## config.mk

```make
export PLATFORM = ihp-sg13g2
export DESIGN_NAME = uart_tx_framer
export DESIGN_NICKNAME = d
export VERILOG_FILES = /design/src/rtl/uart_pkg.sv /design/src/rtl/uart_tx_fifo.sv /design/src/rtl/uart_tx_framer.sv
export SDC_FILE = /design/constraint.sdc
export NUM_CORES = 1
export LEC_CHECK = 0
export BUFFER_PORTS_ARGS = -buffer_cell sg13g2_buf_2
export CAP_MARGIN = 20
export CORE_MARGIN = 20
export CORE_UTILIZATION = 45
export DETAILED_ROUTE_END_ITERATION = 8
export GPL_ROUTABILITY_DRIVEN = 0
export PLACE_DENSITY = 0.67
export SYNTH_ARGS = -nofsm -noshare
export SYNTH_HDL_FRONTEND = slang
export SYNTH_SLANG_ARGS = --single-unit
```

## constraint.sdc

```tcl
create_clock -name clk -period 3.1 [get_ports clk]
set_input_delay 0.155 -clock clk [delete_from_list [all_inputs] [get_ports clk]]
set_output_delay 0.155 -clock clk [all_outputs]
set_load 0.005 [all_outputs]
```

## src/rtl/uart_pkg.sv

```systemverilog
// uart_pkg: shared types and helpers for the UART transmit path.
// Holds the parity mode enum, the transmitter FSM state enum, the
// bit-period calculation and the parity helper used by uart_tx_framer.
package uart_pkg;

    // Parity modes, encoded to match the PARITY integer parameter.
    typedef enum logic [1:0] {
        PAR_NONE = 2'd0,
        PAR_EVEN = 2'd1,
        PAR_ODD  = 2'd2
    } parity_e;

    // Transmitter FSM states, in line order.
    typedef enum logic [2:0] {
        IDLE  = 3'd0,
        START = 3'd1,
        DATA  = 3'd2,
        PAR   = 3'd3,
        STOP  = 3'd4
    } tx_state_e;

    // Number of clk cycles per line bit. Clamped to 1 so that a nonsensical
    // CLK_FREQ < BAUD_RATE pairing still elaborates to a usable counter.
    function automatic int calc_clks_per_bit(input int clk_freq, input int baud_rate);
        int cpb;
        cpb = clk_freq / baud_rate;
        if (cpb < 1) begin
            cpb = 1;
        end
        return cpb;
    endfunction

    // Parity bit for up to 9 payload bits; unused upper bits must be zero.
    // Even parity is the XOR of the data bits, odd parity its inverse.
    function automatic logic calc_parity(input logic [8:0] data, input parity_e mode);
        logic p;
        p = ^data;
        return (mode == PAR_ODD) ? ~p : p;
    endfunction

endpackage

```

## src/rtl/uart_tx_fifo.sv

```systemverilog
// uart_tx_fifo: small synchronous FIFO placed in front of the framer.
// The write side handshake (wr_ready) is a register so the upstream
// ready never depends combinationally on the framer popping a word.
// Read data is show-ahead: rd_data always presents the oldest entry.
module uart_tx_fifo #(
    parameter int WIDTH = 8,
    parameter int DEPTH = 4
) (
    input  logic                           clk,
    input  logic                           rst,
    input  logic [WIDTH-1:0]               wr_data,
    input  logic                           wr_valid,
    output logic                           wr_ready,
    input  logic                           rd_en,
    output logic [WIDTH-1:0]               rd_data,
    output logic                           rd_empty,
    output logic [$clog2(DEPTH+1)-1:0]     level
);

    localparam int AW = (DEPTH > 1) ? $clog2(DEPTH) : 1;
    localparam int LW = $clog2(DEPTH + 1);

    logic [WIDTH-1:0] mem [DEPTH];
    logic [AW-1:0]    wr_ptr_reg;
    logic [AW-1:0]    rd_ptr_reg;
    logic [LW-1:0]    count_reg;
    logic [LW-1:0]    count_next;
    logic             ready_reg;
    logic             push;
    logic             pop;

    // A push is only possible while not full, so push-when-full cannot occur.
    assign push = wr_valid && ready_reg;
    assign pop  = rd_en && (count_reg != '0);

    // Occupancy update; simultaneous push and pop leaves the count unchanged.
    always_comb begin
        count_next = count_reg;
        case ({push, pop})
            2'b10:   count_next = count_reg + LW'(1);
            2'b01:   count_next = count_reg - LW'(1);
            default: count_next = count_reg;
        endcase
    end

    // Storage array; left unreset so it can map onto RAM resources.
    always_ff @(posedge clk) begin
        if (push) begin
            mem[wr_ptr_reg] <= wr_data;
        end
    end

    // Pointers, occupancy and the registered not-full flag.
    always_ff @(posedge clk) begin
        if (rst) begin
            wr_ptr_reg <= '0;
            rd_ptr_reg <= '0;
            count_reg  <= '0;
            ready_reg  <= 1'b0;
        end else begin
            if (push) begin
                wr_ptr_reg <= wr_ptr_reg + AW'(1);
            end
            if (pop) begin
                rd_ptr_reg <= rd_ptr_reg + AW'(1);
            end
            count_reg <= count_next;
            ready_reg <= (count_next != LW'(DEPTH));
        end
    end

    assign wr_ready = ready_reg;
    assign rd_data  = mem[rd_ptr_reg];
    assign rd_empty = (count_reg == '0);
    assign level    = count_reg;

endmodule

```

## src/rtl/uart_tx_framer.sv

```systemverilog
// uart_tx_framer: UART transmitter. Frames each accepted payload as
// start bit, DATA_WIDTH data bits LSB first, optional parity bit and
// STOP_BITS stop bits, each lasting CLK_FREQ/BAUD_RATE clk cycles.
// A new frame may launch in the last cycle of the previous stop bit,
// giving gap-free back-to-back frames.
// Build option: define UART_TX_FIFO_EN to insert a FIFO_DEPTH-entry
// uart_tx_fifo in front of the framer (fifo_level then reports its
// occupancy; otherwise fifo_level is constant zero).
module uart_tx_framer
    import uart_pkg::*;
#(
    parameter int DATA_WIDTH = 8,
    parameter int CLK_FREQ   = 100_000_000,
    parameter int BAUD_RATE  = 115200,
    parameter int PARITY     = 0,
    parameter int STOP_BITS  = 1,
    parameter int FIFO_DEPTH = 4
) (
    input  logic                              clk,
    input  logic                              rst,
    input  logic [DATA_WIDTH-1:0]             s_data,
    input  logic                              s_valid,
    output logic                              s_ready,
    output logic                              tx,
    output logic                              busy,
    output logic [$clog2(FIFO_DEPTH+1)-1:0]   fifo_level
);

    localparam int      CPB      = calc_clks_per_bit(CLK_FREQ, BAUD_RATE);
    localparam int      CNT_W    = (CPB > 1) ? $clog2(CPB) : 1;
    localparam int      IDX_W    = $clog2(DATA_WIDTH);
    localparam parity_e PAR_MODE = (PARITY == 1) ? PAR_EVEN :
                                   (PARITY == 2) ? PAR_ODD  : PAR_NONE;
    localparam bit      HAS_PAR  = (PAR_MODE != PAR_NONE);

    tx_state_e             state_reg;
    logic [CNT_W-1:0]      cnt_reg;
    logic [IDX_W-1:0]      idx_reg;
    logic [DATA_WIDTH-1:0] shift_reg;
    logic                  par_reg;
    logic                  tx_reg;
    logic                  busy_reg;
    logic                  run_reg;

    logic                  bit_done;
    logic                  last_stop;
    logic                  frame_ready;
    logic                  launch_valid;
    logic [DATA_WIDTH-1:0] launch_data;
    logic                  launch;

    // End of the current line bit, and the very last cycle of the frame.
    assign bit_done  = (cnt_reg == CNT_W'(CPB - 1));
    assign last_stop = (state_reg == STOP) && bit_done &&
                       (idx_reg == IDX_W'(STOP_BITS - 1));

    // run_reg holds the framer off for the cycle after reset so that all
    // handshake outputs read as "not ready" while rst is applied.
    assign frame_ready = run_reg && ((state_reg == IDLE) || last_stop);
    assign launch      = frame_ready && launch_valid;

`ifdef UART_TX_FIFO_EN
    logic fifo_empty;

    uart_tx_fifo #(
        .WIDTH (DATA_WIDTH),
        .DEPTH (FIFO_DEPTH)
    ) u_fifo (
        .clk      (clk),
        .rst      (rst),
        .wr_data  (s_data),
        .wr_valid (s_valid),
        .wr_ready (s_ready),
        .rd_en    (launch),
        .rd_data  (launch_data),
        .rd_empty (fifo_empty),
        .level    (fifo_level)
    );

    assign launch_valid = !fifo_empty;
`else
    // Direct path: the framer itself is the only storage.
    assign s_ready      = frame_ready;
    assign launch_valid = s_valid;
    assign launch_data  = s_data;
    assign fifo_level   = '0;
`endif

    // Frame sequencer: walks START/DATA/PAR/STOP and drives the registered line.
    always_ff @(posedge clk) begin
        if (rst) begin
            state_reg <= IDLE;
            cnt_reg   <= '0;
            idx_reg   <= '0;
            shift_reg <= '0;
            par_reg   <= 1'b0;
            tx_reg    <= 1'b1;
            busy_reg  <= 1'b0;
            run_reg   <= 1'b0;
        end else begin
            run_reg <= 1'b1;
            if (launch) begin
                // Start bit goes on the line the cycle after the launch.
                state_reg <= START;
                cnt_reg   <= '0;
                idx_reg   <= '0;
                shift_reg <= launch_data;
                par_reg   <= calc_parity(9'(launch_data), PAR_MODE);
                tx_reg    <= 1'b0;
                busy_reg  <= 1'b1;
            end else begin
                case (state_reg)
                    IDLE: begin
                        tx_reg   <= 1'b1;
                        busy_reg <= 1'b0;
                    end
                    START: begin
                        if (bit_done) begin
                            cnt_reg   <= '0;
                            idx_reg   <= '0;
                            state_reg <= DATA;
                            tx_reg    <= shift_reg[0];
                            shift_reg <= shift_reg >> 1;
                        end else begin
                            cnt_reg <= cnt_reg + CNT_W'(1);
                        end
                    end
                    DATA: begin
                        if (bit_done) begin
                            cnt_reg <= '0;
                            if (idx_reg == IDX_W'(DATA_WIDTH - 1)) begin
                                idx_reg <= '0;
                                if (HAS_PAR) begin
                                    state_reg <= PAR;
                                    tx_reg    <= par_reg;
                                end else begin
                                    state_reg <= STOP;
                                    tx_reg    <= 1'b1;
                                end
                            end else begin
                                idx_reg   <= idx_reg + IDX_W'(1);
                                tx_reg    <= shift_reg[0];
                                shift_reg <= shift_reg >> 1;
                            end
                        end else begin
                            cnt_reg <= cnt_reg + CNT_W'(1);
                        end
                    end
                    PAR: begin
                        if (bit_done) begin
                            cnt_reg   <= '0;
                            idx_reg   <= '0;
                            state_reg <= STOP;
                            tx_reg    <= 1'b1;
                        end else begin
                            cnt_reg <= cnt_reg + CNT_W'(1);
                        end
                    end
                    STOP: begin
                        if (bit_done) begin
                            cnt_reg <= '0;
                            if (idx_reg == IDX_W'(STOP_BITS - 1)) begin
                                idx_reg   <= '0;
                                state_reg <= IDLE;
                                busy_reg  <= 1'b0;
                            end else begin
                                idx_reg <= idx_reg + IDX_W'(1);
                            end
                            tx_reg <= 1'b1;
                        end else begin
                            cnt_reg <= cnt_reg + CNT_W'(1);
                        end
                    end
                    default: begin
                        state_reg <= IDLE;
                        tx_reg    <= 1'b1;
                        busy_reg  <= 1'b0;
                    end
                endcase
            end
        end
    end

    assign tx   = tx_reg;
    assign busy = busy_reg;

endmodule

```

# --- Yosys cells after proc, flatten, opt, wreduce, memory -nomap -nowiden ---
# Cells that the tools add are included.
# W data, S select, Z words.
totals:
  regBits: 27
  in_bits: 11
  out_inout_bits: 6
  word_cells: 85
classes:
  add_sub_neg: 2
  eq_ne: 23
  n_mux: 31
  bitwise: 1
  n_reduce_logical: 20
ops:
  columns: ["operator", "count"]
  rows:
  - ["$mux W3", 11]
  - ["$mux W8", 4]
  - ["$ne A3 B3 Y1 const B", 6]
  - ["$pmux W8 S2", 1]
  - ["$pmux W3 S5", 1]
  - ["$reduce_and A7 Y1", 2]
  - ["$ne A2 B2 Y1 const B", 6]
  - ["$add A10 B1 Y10 const B", 1]
  - ["$eq A10 B10 Y1 const B", 1]
  - ["$mux W1", 10]
  - ["$mux W10", 1]
  - ["$pmux W3 S3", 1]
  - ["$reduce_and A4 Y1", 2]
  - ["$eq A3 B2 Y1 const B", 2]
  - ["$eq A3 B3 Y1 const B", 2]
  - ["$logic_not A3 Y1", 2]
  - ["$ne A2 B1 Y1 const B", 3]
  - ["$reduce_and A3 Y1", 2]
  - ["$reduce_bool A3 Y1", 2]
  - ["$reduce_or A2 Y1", 3]
  - ["$logic_and A1 B1 Y1", 4]
  - ["$reduce_or A4 Y1", 1]
  - ["$add A3 B1 Y3 const B", 1]
  - ["$eq A3 B1 Y1 const B", 1]
  - ["7 further kinds", 7]

# --- Logic depth before layout (Yosys ltp) ---
# Gate-level depths: netlist of the first run.
logic_depth:
  word_depth: 8
  depth_mapped: 7
  depth_no_buf: 5

# --- Worst setup path after synthesis of the first run ---
# Ideal clock, no wire load.
synth_timing:
  path_type: "register to register"
  start: "register cnt_reg[0]"
  end: "register shift_reg[7]"
  setup_ns: 0.129
  t_arrival_ns: 1.168
  t_required_ns: 2.971
  setup_slack_ns: 1.803
  path_stages_with_launch: 7
  path_buffers: 1
  synth_period_minus_slack_ns: 1.297
  path_cell_list: "dfrbpq_1 > and4_1 > nand4_1 > o21ai_1 > buf_2 > nand3_1 > o21ai_1"
synth_between:
  elab_chain_len: 8
  word_cells_on_any_way: 12
  cone_classes: "eq/ne (4); mux (1); reduce/logical (7)"
synth_rtl:
  columns: ["item", "line_no", "source"]
  rows:
  - ["start, declared", "uart_tx_framer.sv:37", "logic [CNT_W-1:0] cnt_reg;"]
  - ["start signal, assigned", "uart_tx_framer.sv:125", "cnt_reg <= cnt_reg + CNT_W'(1);"]
  - ["start signal, assigned", "uart_tx_framer.sv:146", "cnt_reg <= cnt_reg + CNT_W'(1);"]
  - ["start signal, assigned", "uart_tx_framer.sv:156", "cnt_reg <= cnt_reg + CNT_W'(1);"]
  - ["$eq A10 B10 Y1 (*)", "uart_tx_framer.sv:53", "assign bit_done = (cnt_reg == CNT_W'(CPB - 1));"]
  - ["$logic_and A1 B1 Y1 (2 in series)", "uart_tx_framer.sv:54", "assign last_stop = (state_reg == STOP) && bit_done &&"]
  - ["$logic_or A1 B1 Y1", "uart_tx_framer.sv:59", "assign frame_ready = run_reg && ((state_reg == IDLE) || last_stop);"]
  - ["$logic_and A1 B1 Y1", "uart_tx_framer.sv:59", null]
  - ["$logic_and A1 B1 Y1", "uart_tx_framer.sv:60", "assign launch = frame_ready && launch_valid;"]
  - ["$ne A3 B3 Y1 (no source line) / $reduce_bool A3 Y1 (equally long branches)", null, null]
  - ["$reduce_and A4 Y1 (no source line)", null, null]
  - ["end signal, assigned", "uart_tx_framer.sv:107", "shift_reg <= launch_data;"]
  - ["end signal, assigned", "uart_tx_framer.sv:123", "shift_reg <= shift_reg >> 1;"]
  - ["end signal, assigned", "uart_tx_framer.sv:143", "shift_reg <= shift_reg >> 1;"]
  - ["end, declared", "uart_tx_framer.sv:39", "logic [DATA_WIDTH-1:0] shift_reg;"]
# Every way passes the cells marked *; elsewhere a longest branch is shown, timed or not.
# A chain may end at the register's enable or synchronous reset.

# --- Worst setup path after layout of the first run ---
layout_timing:
  start: "register cnt_reg[0]"
  end: "output port s_ready"
layout_between:
  elab_chain_len: 5
layout_rtl:
  columns: ["item", "line_no", "source"]
  rows:
  - ["$eq A10 B10 Y1", "uart_tx_framer.sv:53", null]
  - ["$logic_and A1 B1 Y1 (2 in series)", "uart_tx_framer.sv:54", null]
  - ["$logic_or A1 B1 Y1", "uart_tx_framer.sv:59", null]
  - ["$logic_and A1 B1 Y1", "uart_tx_framer.sv:59", null]
  - ["end, declared", "uart_tx_framer.sv:23", "output logic s_ready,"]
# Every way passes these cells.

==> out/results.md, run 1 <==
## Run status
* complete, no violations — result of the run

## Final layout
* 53.27% — Util after Layout
* dfrbpq_1, tiehi, o21ai_1 — leading cell types in the layout, fill and taps excluded
* 0 — Diodes inserted
* 230 — Post-Layout Cell Count
* 10 — number of flip-flops under the largest register name
* 358 — number of fill cells in the layout
* 9.130% — fraction of layout instances using a drive strength above 1
* 242 — net total in the final layout
* 12.33% — signed area change from the synthesized netlist to the final layout

## Hold path
* in -> reg — class of the tightest hold or removal check
* rst — beginning of the worst hold path
* run_reg$_DFF_P_ — hold-critical path endpoint
* 2 — hold path cells

## CTS
* 0 — # hold bufs at CTS
* 27 — clock sinks
* done — clock tree from TritonCTS
* 0.20 ns — clock latency reported for the late side of the worst-skew pair
* buf_4 — cell at the root of the clock tree
* 0 — number of gates resized after cts
* 0.05 ns — Clock transition at path regs
* 2 — H-tree lvl count
* 2 — buffer depth of the longest clock path
* 0 — total setup buffers inserted after CTS
* 5 — number of CTS-inserted buffers

## GRT
* 0 — global route overflow
* 4.685% — Total Routing Usage GR
* 9 — maximum number of pins on one net before global-route repair
* 1387 — number of global-route vias before repair
* 0 — initial antenna violation count
* 7.588 mm — wire length of the first global-routing pass

## Setup path
* flip-flop — startpoint kind of the worst setup timing path
* o21ai_1 — CP max-delay cell
* 0.40 ns — maximum cell stage delay along the critical path
* reg -> out — worst setup path class
* simple AND/OR/NAND/NOR gates — kind of cell adding the most delay to the critical path
* output pin — kind of end point of the critical path
* 2.94 ns — required time at the worst-slack endpoint
* cnt_reg[0]$_SDFFE_PP0P_ — RR Startpoint
* 1.60 ns — Data arrival, critical path
* 6 — cells on worst reg2reg path
* cnt_reg[1]$_SDFFE_PP0P_ — reg-to-reg critical path endpoint
* 7 — Crit Path Max Fanout
* and4_1 -> nand4_1 -> o21ai_1 -> and3_1 -> buf_2 — critical path cell sequence
* 1.37 ns — worst-case register-to-register setup slack
* 1 — buffering stage count on the worst path with inverters included

## Detailed routing
* 1325 — overall via count from detail_route
* 19.69 um — DR WL/cell
* 0 — ANT nets after route
* 4.528 mm — Routed Wire Length
* 0 — DRC violations left
* 4 — 1st-pass router iterations
* 5.761 — Avg Vias per Cell
* 67 — Initial DRC Count

## STA
* 1.756 ns — Min Clock Period, post-route
* 0 — Max Transition Viols Final
* 0.4116 ns — worst slew pin tran
* 0 — final setup violation count
* 0 — Final Hold Vio Count
* 569.4 MHz — Max Freq
* 0.1278 ns — worst hold margin
* false — setup repair after global routing missed its margin
* 0 — number of max-fanout violations in the final report
* 0 ns — Post-Route Setup TNS
* 56.66% — crit share post-route
* 0.005358 ns — skew final
* 83.58% — normalized max-slew margin

## Floorplanning
* 20 — Core Rows
* 17 — Top-Level Pins
* 14260 um2 — Total Die Area
* 0 — Tap Cells
* 119.4 um — die boundary height
* 5988 um2 — core footprint
* 119.4 um — die span in x
* 47.42% — effective utilization at floorplan

## Place
* 13 — count of buffers from port buffering
* 3.455 mm — hpwl dp
* 224 — DP Cell Count

## Yosys
* 2840 um2 — area of the mapped netlist
* 15.02 um2 — post-synthesis average cell area
* 46.58% — portion of the post-synthesis area used by sequential elements
* 30 — count of unique library cells instantiated by Yosys
* 1 — Yosys warnings
* 27 — number of synthesized register bits
* 189 — Synth Instances

## Pwr
* 660.7 uW — Total Power Consumption
* 0.8641 mV — worst supply voltage drop on vdd
* 0.1835 uW — Lkg Pwr
* 207.1 nW/um2 — Cell Pwr Density

## Job
* 0 — max-cap violation count

==> Yosys cell counts <==
library cell | number | area, um2
inv_1 | 4 | 21.77
o21ai_1 | 19 | 172.4
tielo | 1 | 7.258
nor2_1 | 17 | 123.4
xor2_1 | 5 | 72.58
or3_1 | 2 | 25.40
mux2_2 | 1 | 19.96
buf_2 | 3 | 27.22
tiehi | 1 | 7.258
nand4_1 | 10 | 108.9
nand2b_1 | 3 | 27.22
a221oi_1 | 1 | 14.52
nor2_2 | 1 | 10.89
nand3_1 | 9 | 81.65
a22oi_1 | 4 | 43.39
a21o_1 | 4 | 50.80
and2_1 | 8 | 72.58
nor3_1 | 7 | 63.50
inv_2 | 1 | 7.258
and3_1 | 2 | 25.40
or4_1 | 1 | 14.52
nand2_1 | 17 | 123.4
a21oi_1 | 11 | 99.79
or2_1 | 2 | 18.14
xnor2_1 | 4 | 58.06
nor2b_1 | 10 | 90.72
nand3b_1 | 1 | 12.70
and4_1 | 3 | 43.55
dfrbpq_1 | 27 | 1323
buf_1 | 10 | 72.58
==> routing by layer <==
metal,vias to the layer above,global-route usage [%],wire [um]
Metal1,723,-,-
Metal2,583,11.16,2328
Metal3,19,7.971,2105
Metal4,0,0,94
Metal5,-,0,0
==> logic make-up after synthesis <==
kind of cell,Yosys count,share of synthesized area (%)
simple gates,93,29.65
compound gates,39,13.41
flops,27,46.58
buf+inv,18,4.537
xor+xnor,9,4.601
other cells,2,0.5112
mux,1,0.7029
==> report_power, final <==
group | internal (uW) | switching [uW]
sequential | 481 | 3.29
clock | 60.6 | 70.6
combinational | 17.6 | 27.7
==> worst max path at each step <==
| stage | cells after the start | endpoint | slack, ns | from |
|---|---|---|---|---|
| final | 5 | s_ready | 1.34 | cnt_reg[0]$_SDFFE_PP0P_ |
| after global routing | 5 | s_ready | 1.22 | cnt_reg[0]$_SDFFE_PP0P_ |
| after CTS | 5 | s_ready | 1.33 | cnt_reg[0]$_SDFFE_PP0P_ |
| after detailed placement | 6 | cnt_reg[1]$_SDFFE_PP0P_ | 1.38 | cnt_reg[0]$_SDFFE_PP0P_ |
| after global placement | 6 | cnt_reg[3]$_SDFFE_PP0P_ | 1.52 | cnt_reg[0]$_SDFFE_PP0P_ |
| after floorplan | 6 | shift_reg[7]$_SDFFE_PP0P_ | 1.80 | cnt_reg[0]$_SDFFE_PP0P_ |
==> cell type report <==
class,count,area (um2),area share [%]
clock buffer,5,72.58,2.275
clock inverter,1,5.443,0.1706
inverter,5,29.03,0.9101
multi-input combinational,142,1374,43.06
sequential,27,1323,41.47
tie,30,217.7,6.826
timing repair buffer,20,168.7,5.290
==> metrics by stage <==
| step | worst slack [ns] | cell area [um2] |
|---|---|---|
| floorplan | 1.803 | 3043 |
| global placement | 1.521 | 3112 |
| detailed placement | 1.384 | 3112 |
| CTS | 1.334 | 3190 |
| global route | 1.216 | 3190 |
| finish | 1.344 | 3190 |
Note: power is estimated with default switching activity, not from simulation.
==> inputs of run 2 (changes only) <==
- clock period: 3.1 -> 1.7 ns (I/O delays scaled with it)
==> run 2 against run 1 <==
Against the previous run: final cell count grew 0.87%; core utilization grew 0.27 points; highest routed layer unchanged; clock power grew 84%.
==> out/results.md, run 2 (synthesis results as in run 1) <==
## Run status
* complete, no violations — result of the run, unchanged

## CTS
* 0 — total setup buffers inserted after CTS, unchanged
* 0 — # hold bufs at CTS, unchanged
* done — clock tree from TritonCTS, unchanged
* buf_4 — cell at the root of the clock tree, unchanged
* 0 — number of gates resized after cts, unchanged
* 2 — buffer depth of the longest clock path, unchanged
* 5 — number of CTS-inserted buffers, unchanged
* 27 — clock sinks, unchanged
* 0.05 ns — Clock transition at path regs, about the same
* 0.20 ns — clock latency reported for the late side of the worst-skew pair, about the same
* 2 — H-tree lvl count, unchanged

## GRT
* 12.65% — Metal2 routing resource usage after global routing, was 11.16%
* 8.100 mm — wire length of the first global-routing pass, was 7.588 mm
* 1407 — number of global-route vias before repair, was 1387
* 5.034% — Total Routing Usage GR, was 4.685%
* 0.03391% — Metal4 GRT Util, was 0%
* 0 — global route overflow, unchanged
* 0 — initial antenna violation count, unchanged
* 9 — maximum number of pins on one net before global-route repair, unchanged
* 8.047% — global routing Metal3 resource utilization, was 7.971%
* Metal2 — Most Used Layer, Global Route, unchanged

## Detailed routing
* 5.823 — Avg Vias per Cell, was 5.761
* 0 — DRC violations left, unchanged
* 1351 — overall via count from detail_route, was 1325
* 0 — ANT nets after route, unchanged
* 4.789 mm — Routed Wire Length, was 4.528 mm
* 79 — Initial DRC Count, was 67
* 20.64 um — DR WL/cell, was 19.69 um
* 4 — 1st-pass router iterations, unchanged

## Pwr
* 187.6 uW — reported net switching power, was 101.5 uW
* 1019 uW — internal power, was 559.0 uW
* 3.140 mV — worst supply voltage drop on vdd, was 0.8641 mV
* 73.2% — Flop pwr share, was 73.3%
* 20.0% — clock group share of total power, was 19.9%
* 376.5 nW/um2 — Cell Pwr Density, was 207.1 nW/um2
* 0.1826 uW — Lkg Pwr, was 0.1835 uW
* 6.9% — logic gate share of total power, about the same
* 15.54% — fraction of power spent switching nets, was 15.37%

## Floorplanning
* 47.42% — effective utilization at floorplan, unchanged
* 14260 um2 — Total Die Area, unchanged
* 119.4 um — die boundary height, unchanged
* 0 — Tap Cells, unchanged
* 119.4 um — die span in x, unchanged
* 17 — Top-Level Pins, unchanged
* 20 — Core Rows, unchanged
* 5988 um2 — core footprint, unchanged

## STA
* 0 ns — Post-Route Setup TNS, unchanged
* false — setup repair after global routing missed its margin, unchanged
* 0 — number of max-fanout violations in the final report, unchanged
* 88.90% — crit share post-route
* 0.005437 ns — skew final, was 0.005358 ns
* 0.4102 ns — worst slew pin tran, was 0.4116 ns
* 0 — Final Hold Vio Count, unchanged
* 0 — Max Transition Viols Final, unchanged
* 1.511 ns — Min Clock Period, post-route
* 83.64% — normalized max-slew margin, was 83.58%
* 0 — final setup violation count, unchanged
* 661.7 MHz — Max Freq

## Setup path
* dfrbpq_1 — CP max-delay cell, was o21ai_1
* simple AND/OR/NAND/NOR gates — kind of cell adding the most delay to the critical path, unchanged
* and4_1 -> nand4_1 -> o21ai_1 -> buf_1 -> buf_2 -> and3_1 -> buf_2 — critical path cell sequence, was and4_1 -> nand4_1 -> o21ai_1 -> and3_1 -> buf_2
* shift_reg[2]$_SDFFE_PP0P_ — reg-to-reg critical path endpoint, was cnt_reg[1]$_SDFFE_PP0P_
* 3 — buffering stage count on the worst path with inverters included, was 1
* 0.24 ns — maximum cell stage delay along the critical path, was 0.40 ns
* 0.34 ns — worst-case register-to-register setup slack, was 1.37 ns
* 6 — cells on worst reg2reg path, unchanged
* reg -> out — worst setup path class, unchanged
* flip-flop — startpoint kind of the worst setup timing path, unchanged
* cnt_reg[0]$_SDFFE_PP0P_ — RR Startpoint, unchanged
* 1.62 ns — required time at the worst-slack endpoint, was 2.94 ns
* 1.43 ns — Data arrival, critical path, was 1.60 ns
* 8 — Crit Path Max Fanout, was 7
* buf_2 — cell with the most instances on the worst path
* cnt_reg[0]$_SDFFE_PP0P_ — worst setup path start, unchanged
* output pin — kind of end point of the critical path, unchanged

## Final layout
* 0 — Diodes inserted, unchanged
* 10 — number of flip-flops under the largest register name, unchanged
* 12.91% — signed area change from the synthesized netlist to the final layout, was 12.33%
* dfrbpq_1, tiehi, o21ai_1 — leading cell types in the layout, fill and taps excluded, unchanged
* 9.483% — fraction of layout instances using a drive strength above 1, was 9.130%
* 53.55% — Util after Layout, was 53.27%
* 3206 um2 — area of all placed cells without fillers, was 3190 um2
* 244 — net total in the final layout, was 242
* 232 — Post-Layout Cell Count, was 230

## Hold path
* s_data[7] — beginning of the worst hold path, was rst
* in -> reg — class of the tightest hold or removal check, unchanged
* shift_reg[7]$_SDFFE_PP0P_ — hold-critical path endpoint, was run_reg$_DFF_P_
* 3 — hold path cells, was 2

## Place
* 3126 um2 — Placement Cell Area, was 3112 um2
* 13 — count of buffers from port buffering, unchanged
* 226 — DP Cell Count, was 224
* 3.780 mm — hpwl dp, was 3.455 mm

## Job
* 0 — max-cap violation count, unchanged

-- run 2: changes by cell type in the layout (fill, tap and decap cells not counted), sizes merged --
cell	delta
buf	+2
-- run 2: worst min-delay path, delay by kind of cell --
family | cells | cell delay, ns
AO/OA/AOI/OAI | 1 | 0.05
buffers and inverters | 2 | 0.09
-- run 2: layout make-up --
cell class,instances,area (um2)
Fill cell,354,2781
Multi-Input combinational cell,142,1374
Sequential cell,27,1323
Tie cell,30,217.7
Timing Repair Buffer,22,185.1
Clock buffer,5,72.58
Inverter,5,29.03
Clock inverter,1,5.443
-- run 2: how the worst max path moves through the flow --
stage | endpoint | cells past startpoint
2_1_floorplan | shift_reg[7]$_SDFFE_PP0P_ | 6
3_3_place_gp | shift_reg[7]$_SDFFE_PP0P_ | 7
3_5_place_dp | shift_reg[7]$_SDFFE_PP0P_ | 7
4_1_cts | s_ready | 7
5_1_grt | s_ready | 7
6_report | s_ready | 7
-- run 2: layer usage --
layer | up-vias | wire length, um
Metal5 | - | 0
Metal4 | 0 | 113
Metal3 | 21 | 2157
Metal2 | 599 | 2518
Metal1 | 731 | -
-- run 2: metrics by stage --
| step | worst slack, ns | hold WS (ns) | power, uW |
|---|---|---|---|
| 6_report | 0.1888 | 0.05750 | 1207 |
| 5_1_grt | 0.05592 | 0.04869 | 1247 |
| 4_1_cts | 0.1177 | 0.05337 | 1213 |
| 3_5_place_dp | 0.3050 | 0.2656 | 976.6 |
| 3_3_place_gp | 0.3776 | 0.2603 | 974.2 |
| 2_1_floorplan | 0.4029 | 0.1721 | 952.4 |
-- run 2: power by group through the flow --
stage          sequential (uW)  clock [uW]  combinational, uW
6_report                   883         241               82.8
5_1_grt                    883         270               94.4
3_5_place_dp               895           0               81.3
4_1_cts                    883         248               81.6
3_3_place_gp               894           0               80.0
2_1_floorplan              892           0               60.2
